--- config.mk ---
export PLATFORM = asap7
export DESIGN_NAME = cic_comp_fir
export DESIGN_NICKNAME = d
export VERILOG_FILES = /design/src/rtl/cic_pkg.sv /design/src/rtl/cic_comp_coef_rom.sv /design/src/rtl/cic_comp_fir.sv
export SDC_FILE = /design/constraint.sdc
export NUM_CORES = 1
export LEC_CHECK = 0
export BUFFER_PORTS_ARGS = -buffer_cell BUFx2_ASAP7_75t_R
export CORE_UTILIZATION = 45
export CORNER = BC
export CTS_CLUSTER_DIAMETER = 40
export DETAILED_ROUTE_END_ITERATION = 12
export PLACE_DENSITY_LB_ADDON = 0.05
export SLEW_MARGIN = 20
export SYNTH_ARGS = -nofsm -noshare
export SYNTH_HDL_FRONTEND = slang
export SYNTH_SLANG_ARGS = --single-unit
--- constraint.sdc ---
# times in ps, capacitances in fF
create_clock -name clk -period 1310 [get_ports clk]
set_input_delay 262 -clock clk [delete_from_list [all_inputs] [get_ports clk]]
set_output_delay 262 -clock clk [all_outputs]
set_load 2 [all_outputs]
--- src/rtl/cic_pkg.sv ---
// Shared definitions for the CIC compensation FIR.
//   state_t        : FSM encoding {IDLE, MAC, ROUND, OUT}
//   COEF_FRAC_DEF  : default coefficient fractional bits (Q5)
//   NTAPS_DEF      : default tap count
//   KERNEL         : 7-tap symmetric inverse-sinc kernel, sums to 32 (DC gain 1)
package cic_pkg;

    typedef enum logic [1:0] {
        IDLE  = 2'd0,
        MAC   = 2'd1,
        ROUND = 2'd2,
        OUT   = 2'd3
    } state_t;

    localparam int COEF_FRAC_DEF = 5;
    localparam int NTAPS_DEF     = 7;
    localparam int COEFW_DEF     = 8;

    // h[k] multiplies x[n-k]; value = h/32.
    localparam logic signed [COEFW_DEF-1:0] KERNEL [NTAPS_DEF] = '{
        -8'sd2, 8'sd4, -8'sd10, 8'sd48, -8'sd10, 8'sd4, -8'sd2
    };

endpackage

--- src/rtl/cic_comp_coef_rom.sv ---
// Combinational coefficient ROM: tap index -> kernel coefficient.
// Ports:
//   tap   in   TAPW       tap index 0..NTAPS-1
//   coef  out  COEFWIDTH  signed coefficient (0 for out-of-range index)
module cic_comp_coef_rom
    import cic_pkg::*;
#(
    parameter int NTAPS     = NTAPS_DEF,
    parameter int COEFWIDTH = COEFW_DEF,
    parameter int TAPW      = $clog2(NTAPS)
) (
    input  logic        [TAPW-1:0]      tap,
    output logic signed [COEFWIDTH-1:0] coef
);

    always_comb begin
        coef = '0;
        for (int i = 0; i < NTAPS; i++) begin
            if (tap == TAPW'(i)) coef = COEFWIDTH'(KERNEL[i]);
        end
    end

endmodule

--- src/rtl/cic_comp_fir.sv ---
// CIC compensation FIR: 7-tap symmetric inverse-sinc filter, time-multiplexed
// over a single multiplier/accumulator. One sample is processed per strobe:
// IDLE (accept) -> MAC x NTAPS -> ROUND -> OUT, i.e. NTAPS+3 cycles per sample.
// Optional build macro:
//   CIC_COMP_SAT_EN  defined   : rounded result clamps to the output range
//                    undefined : rounded result wraps to its low INPUTWIDTH bits
// Ports:
//   clk        in   1           clock
//   rst_n      in   1           synchronous reset, active-low
//   in_data    in   INPUTWIDTH  signed sample from the CIC
//   in_valid   in   1           sample strobe
//   out_data   out  INPUTWIDTH  filtered sample, held between strobes
//   out_valid  out  1           one-cycle strobe, out_data new this cycle
//   busy       out  1           sample in flight (FSM not IDLE)
//   overrun    out  1           sticky: a strobe was dropped
module cic_comp_fir
    import cic_pkg::*;
#(
    parameter int INPUTWIDTH = 8,
    parameter int COEFWIDTH  = COEFW_DEF,
    parameter int COEF_FRAC  = COEF_FRAC_DEF,
    parameter int NTAPS      = NTAPS_DEF,
    parameter int ACCWIDTH   = INPUTWIDTH + COEFWIDTH + $clog2(NTAPS)
) (
    input  logic                         clk,
    input  logic                         rst_n,
    input  logic signed [INPUTWIDTH-1:0] in_data,
    input  logic                         in_valid,
    output logic signed [INPUTWIDTH-1:0] out_data,
    output logic                         out_valid,
    output logic                         busy,
    output logic                         overrun
);

    localparam int TAPW  = $clog2(NTAPS);
    localparam int PRODW = INPUTWIDTH + COEFWIDTH;

    localparam logic signed [ACCWIDTH-1:0] HALF = ACCWIDTH'(1 << (COEF_FRAC - 1));
    localparam logic signed [ACCWIDTH-1:0] OMAX = ACCWIDTH'((1 << (INPUTWIDTH - 1)) - 1);
    localparam logic signed [ACCWIDTH-1:0] OMIN = ~OMAX;

    state_t state, state_nxt;

    logic        [TAPW-1:0]       wr_ptr;
    logic        [TAPW-1:0]       k;
    logic        [TAPW-1:0]       rd_ptr;
    logic signed [INPUTWIDTH-1:0] dline [NTAPS];
    logic signed [ACCWIDTH-1:0]   acc;

    logic signed [COEFWIDTH-1:0]  coef;
    logic signed [INPUTWIDTH-1:0] x_rd;
    logic signed [PRODW-1:0]      prod;
    logic signed [ACCWIDTH-1:0]   acc_rnd;
    logic signed [ACCWIDTH-1:0]   r;
    logic signed [INPUTWIDTH-1:0] rnd_out;
    logic                         accept;
    logic                         drop;

    cic_comp_coef_rom #(
        .NTAPS     (NTAPS),
        .COEFWIDTH (COEFWIDTH),
        .TAPW      (TAPW)
    ) u_rom (
        .tap  (k),
        .coef (coef)
    );

    // ---------------- FSM: state register ----------------
    always_ff @(posedge clk) begin
        if (!rst_n) state <= IDLE;
        else        state <= state_nxt;
    end

    // ---------------- FSM: next state ----------------
    always_comb begin
        state_nxt = state;
        case (state)
            IDLE:    if (in_valid) state_nxt = MAC;
            MAC:     if (k == TAPW'(NTAPS - 1)) state_nxt = ROUND;
            ROUND:   state_nxt = OUT;
            OUT:     state_nxt = IDLE;
            default: state_nxt = IDLE;
        endcase
    end

    // ---------------- FSM: outputs ----------------
    // A strobe landing on the OUT->IDLE edge is still seen in OUT, so it drops.
    always_comb begin
        busy   = (state != IDLE);
        accept = (state == IDLE) && in_valid;
        drop   = (state != IDLE) && in_valid;
    end

    // x[n-k] lives at (wr_ptr - k) mod NTAPS; wr_ptr still points at the
    // newest sample because it only advances in OUT.
    always_comb begin
        if (wr_ptr >= k) rd_ptr = wr_ptr - k;
        else             rd_ptr = wr_ptr + TAPW'(NTAPS) - k;
    end

    assign x_rd    = dline[rd_ptr];
    assign prod    = PRODW'(x_rd) * PRODW'(coef);
    assign acc_rnd = acc + HALF;
    assign r       = acc_rnd >>> COEF_FRAC;

    always_comb begin
`ifdef CIC_COMP_SAT_EN
        if (r > OMAX)      rnd_out = OMAX[INPUTWIDTH-1:0];
        else if (r < OMIN) rnd_out = OMIN[INPUTWIDTH-1:0];
        else               rnd_out = r[INPUTWIDTH-1:0];
`else
        rnd_out = r[INPUTWIDTH-1:0];
`endif
    end

    // ---------------- datapath ----------------
    always_ff @(posedge clk) begin
        if (!rst_n) begin
            out_data  <= '0;
            out_valid <= 1'b0;
            overrun   <= 1'b0;
            wr_ptr    <= '0;
            k         <= '0;
            acc       <= '0;
            for (int i = 0; i < NTAPS; i++) dline[i] <= '0;
        end else begin
            out_valid <= 1'b0;
            if (drop) overrun <= 1'b1;
            case (state)
                IDLE: begin
                    if (accept) begin
                        dline[wr_ptr] <= in_data;
                        acc           <= '0;
                        k             <= '0;
                    end
                end
                MAC: begin
                    acc <= acc + ACCWIDTH'(prod);
                    k   <= k + 1'b1;
                end
                // Result registered here so out_valid is high for the OUT cycle.
                ROUND: begin
                    out_data  <= rnd_out;
                    out_valid <= 1'b1;
                end
                OUT: begin
                    wr_ptr <= (wr_ptr == TAPW'(NTAPS - 1)) ? '0 : wr_ptr + 1'b1;
                end
                default: ;
            endcase
        end
    end

endmodule

==> qor.log, run 1 <==
[synth] number of synthesized register bits 94
[sta] relative max-transition margin 0.3487
[grt] aggregate global routing overflow 0
[sta] final clock skew 3.943 ps
[cells_and_area] fraction of final layout cells with drive strength greater than 1 0.2784
[routing] sum of routed wire length over all layers 2406 um
[routing] number of routed nets with antenna violations 0
[clock_tree] count of instances resized after the clock tree is built 0
[clock_tree] number of buffers inserted by post-CTS setup repair 0
[placement] final estimated routing congestion in global placement 0.5923
[status] run status finished, final reports clean
[die] Row Count 56
[hold_path] hold path endpoint dline[7][0]$_DFFE_PP_
[sta] accumulated negative setup slack 0 ps
[synth] share of synthesized flip-flops with an asynchronous set or reset 0
[synth] xor and xnor fraction of the mapped netlist area 0.09278
[clock_tree] Clock Path Buffers 2
[grt] vias in the first global route 6975
[routing] Initial DRC Count 241
[routing] DRC Markers 0
[clock_tree] clock tree from TritonCTS done
[run] maximum capacitance violations 0
[pwr] power density relative to cell area 7103 mW/mm^2
[die] effective utilization at floorplan 0.4591
[synth] top cell type's share of synthesized area 0.2584
[synth] fraction of the mapped netlist area in compound gates 0.2103
[hold_path] Min-Delay Startpoint dline[7][0]$_DFFE_PP_
[die] core area 231.1 sq um
[cells_and_area] Layout Cells excl Fill 985
[clock_tree] CTS Buf Count 9
[synth] count of cell types in the netlist 41
[critical_path] start of the worst register-to-register path k[0]$_SDFFE_PN0P_
[critical_path] most used cell, CP FAx1_ASAP7_75t_R
[synth] synthesized netlist net count 934
[critical_path] worst endpoint required time 1354 ps
[cells_and_area] total inserted antenna cells 0
[clock_tree] clock sink count 94
[critical_path] type of element capturing the critical path flop
[sta] RSZ-0062 raised after global routing false
[synth] leading post-synthesis cells by cell area DFFHQNx1_ASAP7_75t_R (26%), AO21x1_ASAP7_75t_R (7.4%), AND3x1_ASAP7_75t_R (7.3%)
[synth] largest family of logic cells by synthesized area simple AND/OR/NAND/NOR gates
[cells_and_area] Total Nets Final 914
[synth] mean instance size in the synthesized netlist 0.1194 sq um
[sta] Slew Limit Fails 0
[hold_path] worst min-delay path class reg -> reg
[synth] cell area after synthesis 106.1 sq um
[routing] Pre-Repair DR Iteration Count 4
[sta] achievable frequency 1.096 GHz
[grt] GRT Total Usage 0.09772
[critical_path] biggest fanout along the worst timing path 29
[synth] dominant cell by count in the synthesized netlist INVx1_ASAP7_75t_R
[clock_tree] CTS hold repair buffers 0
[sta] Period Utilization, post-route 0.6967
[synth] total number of yosys warnings 1
[clock_tree] clock latency reported for the late side of the worst-skew pair 52 ps
[critical_path] number of stages on the worst setup path 26
[placement] half-perimeter wire length after detailed placement 1834 um
[sta] post-route worst setup slack 397.3 ps
[sta] total setup violations reported at the end of the flow 0
[clock_tree] CTS Root Buffer Type BUFx4_ASAP7_75t_R
[sta] time the worst path needs with I/O delays and setup 912.7 ps
[grt] global-route wire length before repair 3750 um
[clock_tree] Max H-tree Level 3
[critical_path] worst path buffer plus inverter count 2
[routing] count of vias placed by the detailed router 7544
[synth] sequential-to-total area share from yosys stat 0.2584
[routing] Wirelength per Cell 2.443 um
[sta] slew of the pin with the lowest slew margin 208.4 ps
[pwr] leakage power of the design 76.92 nW
[synth] arithmetic-cell share of the synthesized area counting full adders, half adders and majority gates 0.07725
[sta] hold_ws 51.29 ps
[sta] Final Hold Fails 0
[cells_and_area] final std cell area, no fill 108.9 sq um
[synth] gate count of the mapped netlist 888
[critical_path] data arrival time of the worst path 956 ps
[critical_path] depth of the most critical reg-to-reg path 26
[critical_path] kind of cell with the highest combined delay on the critical path compound AO/OA/AOI/OAI gates
[placement] number of buffers inserted by port buffering 21
[die] Top Ports 22
[die] DIE HEIGHT 17.35 um
[critical_path] startpoint type of the worst setup path flop
[critical_path] RR Endpoint acc[12]$_SDFFE_PN0P_
[cells_and_area] Post-Route Utilization 0.4713
[critical_path] category of the most critical setup path reg -> reg
[synth] most frequent cells after synthesis INVx1_ASAP7_75t_R (106), DFFHQNx1_ASAP7_75t_R (94), AO21x1_ASAP7_75t_R (90)
[critical_path] Slowest cell on crit path DFFHQNx1_ASAP7_75t_R
[clock_tree] Reg clk slew, reported paths 23 ps
[critical_path] r2r setup slk 397 ps
[synth] dominant synthesized flop cell DFFHQNx1_ASAP7_75t_R
[placement] cell count after placement 969
[critical_path] largest stage delay on the critical path 106 ps
[placement] post-placement setup slack 401.3 ps
[pwr] power after layout 773.5 uW
[hold_path] WHS Path Cells 2
[cells_and_area] area growth from synthesis to final layout 2.666%
[grt] pin count of the biggest net entering global routing 56
[cells_and_area] fill cell total of the finished layout 1224
[placement] area of placed instances 106.8 sq um
[routing] average vias per placed instance 7.659
[pwr] Worst IR Drop VDD 5.820 mV
[die] width of the chip 17.35 um
[die] floorplan die area 301.1 sq um
[synth] most area-hungry cell type in the Yosys netlist DFFHQNx1_ASAP7_75t_R
[synth] simple logic cell fraction of the synthesized area 0.2757
[registers in the layout, indices dropped and copies added, names as in the netlist]
signal	count
acc	12
dline	64
k	3
out_data	8
out_valid	1
overrun	1
state	2
wr_ptr	3
[where the power goes]
part / internal (mW) / switching [mW] / total, mW / leakage, nW
clock network: 0.0305 / 0.0423 / 0.0729 / 1.54
registers: 0.116 / 0.00698 / 0.123 / 15.1
logic: 0.322 / 0.255 / 0.577 / 60.2
[worst min-delay path, cell delays in order (launching register included)]
cell	delay (ps)
DFFHQNx1_ASAP7_75t_R	41
NOR2x1_ASAP7_75t_R	10
AO21x1_ASAP7_75t_R	14
[area by class of cell]
| class | count | area, sq um | share of cell area |
|---|---|---|---|
| Timing Repair Buffer | 22 | 1.618 | 0.01486 |
| Clock buffer | 12 | 1.458 | 0.01339 |
| Tap cell | 112 | 3.266 | 0.02999 |
| Clock inverter | 4 | 0.6415 | 0.005891 |
| Inverter | 110 | 4.913 | 0.04512 |
| Multi-Input combinational cell | 631 | 69.59 | 0.6390 |
| Sequential cell | 94 | 27.41 | 0.2517 |
[kinds of logic after synthesis]
| family | count (synthesis) |
|---|---|
| simple gates | 322 |
| compound gates | 205 |
| buf+inv | 163 |
| flops | 94 |
| xor+xnor | 61 |
| fa+ha+maj | 43 |
[per-layer routing]
layer / wire (um) / track usage
M2: 935 / 0.2204
M3: 1292 / 0.2131
M4: 130 / 0.01777
M5: 48 / 0.02040
M6: 0 / 0
M7: 0 / 0
[layout by cell type (no fill, tap or decap), types with 5 or more instances in the layout]
cell type             instances
AND2x2_ASAP7_75t_R           48
AND3x1_ASAP7_75t_R           88
AND4x1_ASAP7_75t_R           10
AO21x1_ASAP7_75t_R           90
AO32x1_ASAP7_75t_R            9
AOI211x1_ASAP7_75t_R          8
BUFx2_ASAP7_75t_R            22
BUFx4_ASAP7_75t_R             9
DFFHQNx1_ASAP7_75t_R         94
FAx1_ASAP7_75t_R             35
INVx1_ASAP7_75t_R           106
MAJx2_ASAP7_75t_R             8
NAND2x1_ASAP7_75t_R          32
NOR2x1_ASAP7_75t_R           50
NOR3x1_ASAP7_75t_R            5
OA211x2_ASAP7_75t_R          23
OA21x2_ASAP7_75t_R           41
OAI21x1_ASAP7_75t_R           9
OAI22x1_ASAP7_75t_R           6
OR2x2_ASAP7_75t_R            13
OR3x1_ASAP7_75t_R            58
OR4x1_ASAP7_75t_R            10
XNOR2x2_ASAP7_75t_R          44
XOR2x2_ASAP7_75t_R           13
[worst max-delay path by stage]
stage	to	startpoint
floorplan	acc[12]$_SDFFE_PN0P_	k[0]$_SDFFE_PN0P_
global placement	acc[12]$_SDFFE_PN0P_	k[0]$_SDFFE_PN0P_
detailed placement	acc[12]$_SDFFE_PN0P_	k[0]$_SDFFE_PN0P_
CTS	acc[12]$_SDFFE_PN0P_	k[0]$_SDFFE_PN0P_
global route	acc[12]$_SDFFE_PN0P_	k[0]$_SDFFE_PN0P_
finish	acc[12]$_SDFFE_PN0P_	k[0]$_SDFFE_PN0P_
No activity file was read; power rests on OpenSTA's default activity.
==> run 2: changes to the inputs <==
--- a/config.mk
+++ b/config.mk
@@ -5,6 +5,7 @@
 export SDC_FILE = /design/constraint.sdc
 export NUM_CORES = 1
 export LEC_CHECK = 0
+export ABC_AREA = 1
 export BUFFER_PORTS_ARGS = -buffer_cell BUFx2_ASAP7_75t_R
 export CORE_UTILIZATION = 45
 export CORNER = BC
==> constraint.sdc (replaced) <==
# times in ps, capacitances in fF
create_clock -name clk -period 910 [get_ports clk]
set_input_delay 182 -clock clk [delete_from_list [all_inputs] [get_ports clk]]
set_output_delay 182 -clock clk [all_outputs]
set_load 2 [all_outputs]
==> qor.log, run 2 <==
[critical_path] Slowest cell on crit path FAx1_ASAP7_75t_R
[die] Top Ports 22 [unchanged]
[synth] number of synthesized register bits 94 [unchanged]
[pwr] Int Power 491.2 uW [+4.7%]
[synth] count of cell types in the netlist 35 [-15%]
[synth] gate count of the mapped netlist 959 [+8.0%]
[placement] post-placement setup slack 147.3 ps [-254.0 ps]
[critical_path] type of element capturing the critical path flop
[routing] wire length on M4 186 um [+43%]
[cells_and_area] fraction of final layout cells with drive strength greater than 1 0.1950 [-0.08336]
[cells_and_area] commonest cells after routing, fill and taps aside INVx1_ASAP7_75t_R (168), AOI21x1_ASAP7_75t_R (98), OAI21x1_ASAP7_75t_R (95)
[clock_tree] CTS Root Buffer Type BUFx4_ASAP7_75t_R
[synth] leading post-synthesis cells by cell area DFFHQNx1_ASAP7_75t_R (24%), AOI21x1_ASAP7_75t_R (10%), OAI21x1_ASAP7_75t_R (9.8%)
[sta] RSZ-0062 raised after global routing false
[pwr] Clock Power Share 0.118 [+0.024]
[clock_tree] clock latency reported for the late side of the worst-skew pair 53 ps [about the same]
[placement] half-perimeter wire length after detailed placement 1888 um [+3.0%]
[critical_path] biggest fanout along the worst timing path 21 [-28%]
[routing] average vias per placed instance 7.335 [-4.2%]
[placement] number of buffers inserted by port buffering 21 [unchanged]
[grt] aggregate global routing overflow 0 [unchanged]
[die] core area 247.8 sq um [+7.2%]
[placement] area of placed instances 114.4 sq um [+7.1%]
[critical_path] startpoint type of the worst setup path flop
[pwr] combinational share of power 0.689 [-0.057]
[routing] M3 wirelength from detailed routing 1162 um [-10%]
[run] maximum capacitance violations 0 [unchanged]
[synth] sequential-to-total area share from yosys stat 0.2416 [-0.01677]
[routing] Pre-Repair DR Iteration Count 3 [-1]
[routing] sum of routed wire length over all layers 2550 um [+6.0%]
[clock_tree] CTS Buf Count 9 [unchanged]
[clock_tree] Max H-tree Level 3 [unchanged]
[cells_and_area] number of flip-flops in the largest register 64 [unchanged]
[cells_and_area] fill cell total of the finished layout 1399 [+14%]
[cells_and_area] total inserted antenna cells 0 [unchanged]
[routing] count of vias placed by the detailed router 7885 [+4.5%]
[status] run status finished, final reports clean
[pwr] power density relative to cell area 7956 mW/mm^2 [+12%]
[routing] Initial DRC Count 108 [-55%]
[cells_and_area] Post-Route Utilization 0.4719 [+0.0005820]
[pwr] sequential power share 0.193 [+0.033]
[placement] final estimated routing congestion in global placement 0.5805 [-2.0%]
[cells_and_area] largest register by flop count dline
[sta] Final Hold Fails 0 [unchanged]
[synth] most frequent cells after synthesis INVx1_ASAP7_75t_R (168), AOI21x1_ASAP7_75t_R (98), OAI21x1_ASAP7_75t_R (95)
[clock_tree] CTS hold repair buffers 0 [unchanged]
[pwr] Switching Fraction 0.4718 [+0.07846]
[sta] Slew Limit Fails 0 [unchanged]
[synth] share of synthesized flip-flops with an asynchronous set or reset 0 [unchanged]
[pwr] Worst IR Drop VDD 4.486 mV [-23%]
[synth] most area-hungry cell type in the Yosys netlist DFFHQNx1_ASAP7_75t_R
[pwr] leakage power of the design 76.00 nW [-1.2%]
[die] DIE HEIGHT 17.88 um [+3.0%]
[routing] Wirelength per Cell 2.372 um [-2.9%]
[sta] total setup violations reported at the end of the flow 0 [unchanged]
[cells_and_area] Total Nets Final 1000 [+9.4%]
[cells_and_area] most common cell after layout, fill and taps aside INVx1_ASAP7_75t_R
[clock_tree] Reg clk slew, reported paths 26 ps [+4 ps]
[synth] dominant synthesized flop cell DFFHQNx1_ASAP7_75t_R
[critical_path] worst endpoint required time 950 ps [-403 ps]
[sta] slew of the pin with the lowest slew margin 165.6 ps [-42.86 ps]
[synth] top cell type's share of synthesized area 0.2416 [-0.01677]
[synth] synthesized netlist net count 1005 [+7.6%]
[cells_and_area] Layout Cells excl Fill 1075 [+9.1%]
[critical_path] largest stage delay on the critical path 80 ps [-26 ps]
[sta] Period Utilization, post-route 0.8535 [+0.1569]
[cells_and_area] final std cell area, no fill 116.9 sq um [+7.4%]
[critical_path] data arrival time of the worst path 817 ps [-139 ps]
[die] width of the chip 17.88 um [+3.0%]
[synth] dominant cell by count in the synthesized netlist INVx1_ASAP7_75t_R
[hold_path] worst min-delay path class reg -> reg
[sta] final clock skew 5.076 ps [+1.133 ps]
[sta] post-route worst setup slack 133.3 ps [-264.1 ps]
[die] effective utilization at floorplan 0.4578 [-0.001244]
[die] Row Count 58 [+3.6%]
[clock_tree] clock sink count 94 [unchanged]
[cells_and_area] Regs by FF count dline: 64 flops, acc: 12 flops, out_data: 8 flops
[clock_tree] clock tree from TritonCTS done
[routing] DRC Markers 0 [unchanged]
[sta] relative max-transition margin 0.4826 [+0.1340]
[clock_tree] number of buffers inserted by post-CTS setup repair 0 [unchanged]
[pwr] net switching power of the design 438.9 uW [+44%]
[cells_and_area] storage element area 27.41 sq um [unchanged]
[sta] time the worst path needs with I/O delays and setup 776.7 ps [-135.9 ps]
[clock_tree] count of instances resized after the clock tree is built 0 [unchanged]
[critical_path] most used cell, CP NAND2x1_ASAP7_75t_R
[placement] cell count after placement 1059 [+9.3%]
[synth] total number of yosys warnings 1 [unchanged]
[die] floorplan die area 319.6 sq um [+6.1%]
[grt] pin count of the biggest net entering global routing 33 [-41%]
[routing] M2 wire length 1173 um [+25%]
[sta] achievable frequency 1.287 GHz [+17%]
[routing] number of routed nets with antenna violations 0 [unchanged]
[critical_path] category of the most critical setup path reg -> reg
[cells_and_area] footprint of the multi-input gates 73.34 sq um [+5.4%]
[synth] mean instance size in the synthesized netlist 0.1183 sq um [-0.98%]
[sta] accumulated negative setup slack 0 ps [unchanged]
[grt] global-route wire length before repair 3923 um [+4.6%]
[grt] vias in the first global route 7107 [+1.9%]
[grt] GRT Total Usage 0.09757 [-0.0001539]
[clock_tree] Clock Path Buffers 2 [unchanged]
[cells_and_area] area growth from synthesis to final layout 3.072%
[synth] cell area after synthesis 113.4 sq um [+6.9%]
[run 2: cell types whose count changed after synthesis, moves of 35 or more]
cell,delta
NAND2x1_ASAP7_75t_R,+40
AOI21x1_ASAP7_75t_R,+96
OAI21x1_ASAP7_75t_R,+86
XNOR2x2_ASAP7_75t_R,-35
AND3x1_ASAP7_75t_R,-63
INVx1_ASAP7_75t_R,+62
OR3x1_ASAP7_75t_R,-58
[run 2: cells by family (layout without fill, tap and decap cells)]
kind of cell	after synthesis	count (layout)	synth area share
AOI/OAI and AO/OA	334	334	0.3287
DFF	94	94	0.2416
adders and majority gates	37	37	0.06530
and+or+nand+nor	220	220	0.1776
xor gates and xnor gates	53	53	0.07494
buffers and inverters	221	221	0.1118
[run 2: routing by layer]
| layer | GRT usage | vias up | share of wire |
|---|---|---|---|
| M7 | 0 | - | 0 |
| M3 | 0.1828 | 330 | 0.46 |
| M5 | 0.01410 | 0 | 0.011 |
| M1 | - | 3039 | - |
| M4 | 0.02313 | 26 | 0.073 |
| M6 | 0 | 0 | 0 |
| M2 | 0.2562 | 4490 | 0.46 |
[run 2: through the flow]
step / power, mW / hold slack (ps)
finish: 0.9301 / 45.36
floorplan: 0.7943 / 42.40
global route: 0.9657 / 47.34
detailed placement: 0.8271 / 44.46
global placement: 0.8290 / 44.51
CTS: 0.9339 / 45.37
[run 2: path summary, 6_finish.rpt]
check | from | to | slack, ps | depth (start not counted)
worst min-delay path | dline[2][0]$_SDFFCE_PN0P_ | dline[2][0]$_SDFFCE_PN0P_ | 45 | 2
worst max-delay path | wr_ptr[1]$_SDFFE_PN0P_ | acc[12]$_SDFFE_PN0P_ | 133 | 29
worst min register to register | dline[2][0]$_SDFFCE_PN0P_ | dline[2][0]$_SDFFCE_PN0P_ | 45 | 2
worst max register to register | wr_ptr[1]$_SDFFE_PN0P_ | acc[12]$_SDFFE_PN0P_ | 133 | 29
[run 2: power by group through the flow]
stage               clock network [mW]  registers (mW)  logic, mW
floorplan                            0           0.183      0.612
global placement                     0           0.186      0.643
detailed placement                   0           0.186      0.641
CTS                              0.111           0.179      0.643
global route                     0.115           0.180      0.671
finish                           0.110           0.179      0.641
[run 2: worst max-delay path, delay by kind of cell, from the launching register on]
kind | cells | cell delay, ps
adders and majority gates | 4 | 183
xor gates and xnor gates | 2 | 56
AOI/OAI and AO/OA | 9 | 154
buffers and inverters | 4 | 64
DFF | 1 | 73
and+or+nand+nor | 10 | 218
[run 2: cell type report]
| cell class | instances | area share |
|---|---|---|
| inverter | 177 | 0.06896 |
| clock inverter | 6 | 0.01172 |
| sequential | 94 | 0.2344 |
| timing repair buffer | 28 | 0.01883 |
| clock buffer | 10 | 0.009852 |
| tap | 116 | 0.02893 |
| multi-input combinational | 644 | 0.6273 |
==> run 3: changes to the inputs <==
--- a/config.mk
+++ b/config.mk
@@ -7,7 +7,7 @@
 export LEC_CHECK = 0
 export ABC_AREA = 1
 export BUFFER_PORTS_ARGS = -buffer_cell BUFx2_ASAP7_75t_R
-export CORE_UTILIZATION = 45
+export CORE_UTILIZATION = 55
 export CORNER = BC
 export CTS_CLUSTER_DIAMETER = 40
 export DETAILED_ROUTE_END_ITERATION = 12
==> qor.log, run 3 (synthesis gave the netlist of run 2 again) <==
[grt] vias in the first global route 7305 [+2.8%]
[clock_tree] Max H-tree Level 3 [unchanged]
[routing] count of vias placed by the detailed router 7916 [+0.39%]
[die] effective utilization at floorplan 0.5646 [+0.1068]
[clock_tree] number of buffers inserted by post-CTS setup repair 0 [unchanged]
[clock_tree] CTS hold repair buffers 0 [unchanged]
[grt] global-route wire length before repair 3747 um [-4.5%]
[routing] Wirelength per Cell 2.239 um [-5.6%]
[die] floorplan die area 267.7 sq um [-16%]
[critical_path] biggest fanout along the worst timing path 21 [unchanged]
[placement] final estimated routing congestion in global placement 0.6126 [+5.5%]
[clock_tree] clock tree from TritonCTS done
[sta] total setup violations reported at the end of the flow 0 [unchanged]
[clock_tree] Reg clk slew, reported paths 25 ps [-2 ps]
[sta] time the worst path needs with I/O delays and setup 829.1 ps [+52.34 ps]
[clock_tree] CTS Buf Count 9 [unchanged]
[critical_path] startpoint type of the worst setup path flop
[cells_and_area] area growth from synthesis to final layout 2.224%
[grt] aggregate global routing overflow 0 [unchanged]
[placement] number of buffers inserted by port buffering 21 [unchanged]
[critical_path] type of element capturing the critical path flop
[routing] M3 wirelength from detailed routing 1174 um [+1.0%]
[cells_and_area] Total Nets Final 997 [-0.30%]
[routing] number of routed nets with antenna violations 0 [unchanged]
[cells_and_area] fill cell total of the finished layout 1122 [-20%]
[cells_and_area] largest register by flop count dline
[run] maximum capacitance violations 0 [unchanged]
[die] DIE HEIGHT 16.36 um [-8.5%]
[clock_tree] clock sink count 94 [unchanged]
[hold_path] worst min-delay path class reg -> reg
[critical_path] most used cell, CP AOI21x1_ASAP7_75t_R
[sta] accumulated negative setup slack 0 ps [unchanged]
[pwr] power density relative to cell area 7939 mW/mm^2 [-0.22%]
[pwr] power after layout 920.5 uW [-1.0%]
[hold_path] WHS Path Cells 2 [unchanged]
[die] width of the chip 16.36 um [-8.5%]
[placement] half-perimeter wire length after detailed placement 1822 um [-3.5%]
[routing] top routing layer used M5
[cells_and_area] Regs by FF count dline: 64 flops, acc: 12 flops, out_data: 8 flops
[sta] RSZ-0062 raised after global routing false
[cells_and_area] storage element area 27.41 sq um [unchanged]
[die] core area 200.9 sq um [-19%]
[critical_path] Slowest cell on crit path DFFHQNx1_ASAP7_75t_R
[grt] GRT Total Usage 0.1112 [+0.01368]
[routing] Initial DRC Count 131 [+21%]
[die] Row Count 52 [-10%]
[sta] Final Hold Fails 0 [unchanged]
[sta] relative max-transition margin 0.5214 [+0.03877]
[sta] Slew Limit Fails 0 [unchanged]
[routing] M2 wire length 944 um [-20%]
[routing] sum of routed wire length over all layers 2373 um [-6.9%]
[routing] wire length on M4 226 um [+22%]
[placement] post-placement setup slack 93.34 ps [-53.93 ps]
[clock_tree] Clock Path Buffers 2 [unchanged]
[cells_and_area] footprint of the multi-input gates 73.34 sq um [unchanged]
[grt] pin count of the biggest net entering global routing 33 [unchanged]
[cells_and_area] fraction of final layout cells with drive strength greater than 1 0.1925 [-0.002526]
[sta] post-route worst setup slack 80.93 ps [-52.34 ps]
[sta] Period Utilization, post-route 0.9111 [+0.05752]
[cells_and_area] commonest cells after routing, fill and taps aside INVx1_ASAP7_75t_R (168), AOI21x1_ASAP7_75t_R (98), OAI21x1_ASAP7_75t_R (95)
[cells_and_area] most common cell after layout, fill and taps aside INVx1_ASAP7_75t_R
[sta] achievable frequency 1.206 GHz [-6.3%]
[status] run status finished, final reports clean
[sta] final clock skew 5.064 ps [-0.01178 ps]
[pwr] Worst IR Drop VDD 3.550 mV [-21%]
[critical_path] worst endpoint required time 948 ps [-2 ps]
[routing] average vias per placed instance 7.468 [+1.8%]
[clock_tree] CTS Root Buffer Type BUFx4_ASAP7_75t_R
[sta] slew of the pin with the lowest slew margin 153.1 ps [-12.41 ps]
[critical_path] data arrival time of the worst path 867 ps [+50 ps]
[critical_path] category of the most critical setup path reg -> reg
[clock_tree] clock latency reported for the late side of the worst-skew pair 53 ps [about the same]
[pwr] leakage power of the design 75.75 nW [-0.33%]
[cells_and_area] total inserted antenna cells 0 [unchanged]
[die] Top Ports 22 [unchanged]
[critical_path] largest stage delay on the critical path 102 ps [+21 ps]
[cells_and_area] number of flip-flops in the largest register 64 [unchanged]
[critical_path] depth of the most critical reg-to-reg path 29 [unchanged]
[routing] DRC Markers 0 [unchanged]
[clock_tree] count of instances resized after the clock tree is built 0 [unchanged]
[routing] Pre-Repair DR Iteration Count 3 [unchanged]
-- run 3: final cells by class --
type | instances | area share
clock buffers | 10 | 0.009933
clock inverters | 6 | 0.008047
inverters | 177 | 0.06953
multi-input cells | 644 | 0.6325
flip-flops and latches | 94 | 0.2364
well taps | 104 | 0.02615
repair buffers | 25 | 0.01748
-- run 3: critical path: cells and delay by family, from the launching register on --
| kind | cells | cell delay, ps |
|---|---|---|
| xor gates and xnor gates | 2 | 56 |
| adders and majority gates | 4 | 181 |
| buffers and inverters | 4 | 72 |
| DFF | 1 | 102 |
| and+or+nand+nor | 10 | 232 |
| AOI/OAI and AO/OA | 9 | 159 |
-- run 3: per-stage QoR --
stage | instances | hold WS [ps] | instance area, sq um | utilization
3_3_place_gp | 1043 | 44.23 | 113.6 | 0.5656
2_1_floorplan | 959 | 42.40 | 113.4 | -
6_report | 1060 | 45.11 | 116.0 | 0.5771
4_1_cts | 1060 | 45.00 | 116.0 | 0.5771
5_1_grt | 1060 | 46.44 | 116.0 | 0.5771
3_5_place_dp | 1044 | 44.18 | 113.9 | 0.5668
-- run 3: worst paths after layout --
path | from | to | slack (ps)
worst min register to register | dline[4][3]$_SDFFCE_PN0P_ | dline[4][3]$_SDFFCE_PN0P_ | 45
worst max-delay path | k[0]$_SDFFE_PN0P_ | acc[12]$_SDFFE_PN0P_ | 81
worst max register to register | k[0]$_SDFFE_PN0P_ | acc[12]$_SDFFE_PN0P_ | 81
worst min-delay path | dline[4][3]$_SDFFCE_PN0P_ | dline[4][3]$_SDFFCE_PN0P_ | 45
-- run 3: layer usage --
| layer | vias up | track usage |
|---|---|---|
| M4 | 24 | 0.03469 |
| M1 | 3034 | - |
| M5 | 0 | 0.01747 |
| M7 | - | 0 |
| M6 | 0 | 0 |
| M2 | 4460 | 0.2676 |
| M3 | 398 | 0.2214 |
-- run 3: report_power, final --
part	total (mW)	internal [mW]	switching, mW	leakage, nW
Clock	0.103	0.0382	0.0651	1.53
Sequential	0.181	0.170	0.0114	15.1
Combinational	0.636	0.281	0.355	59.1
Total	0.921	0.489	0.431	75.7
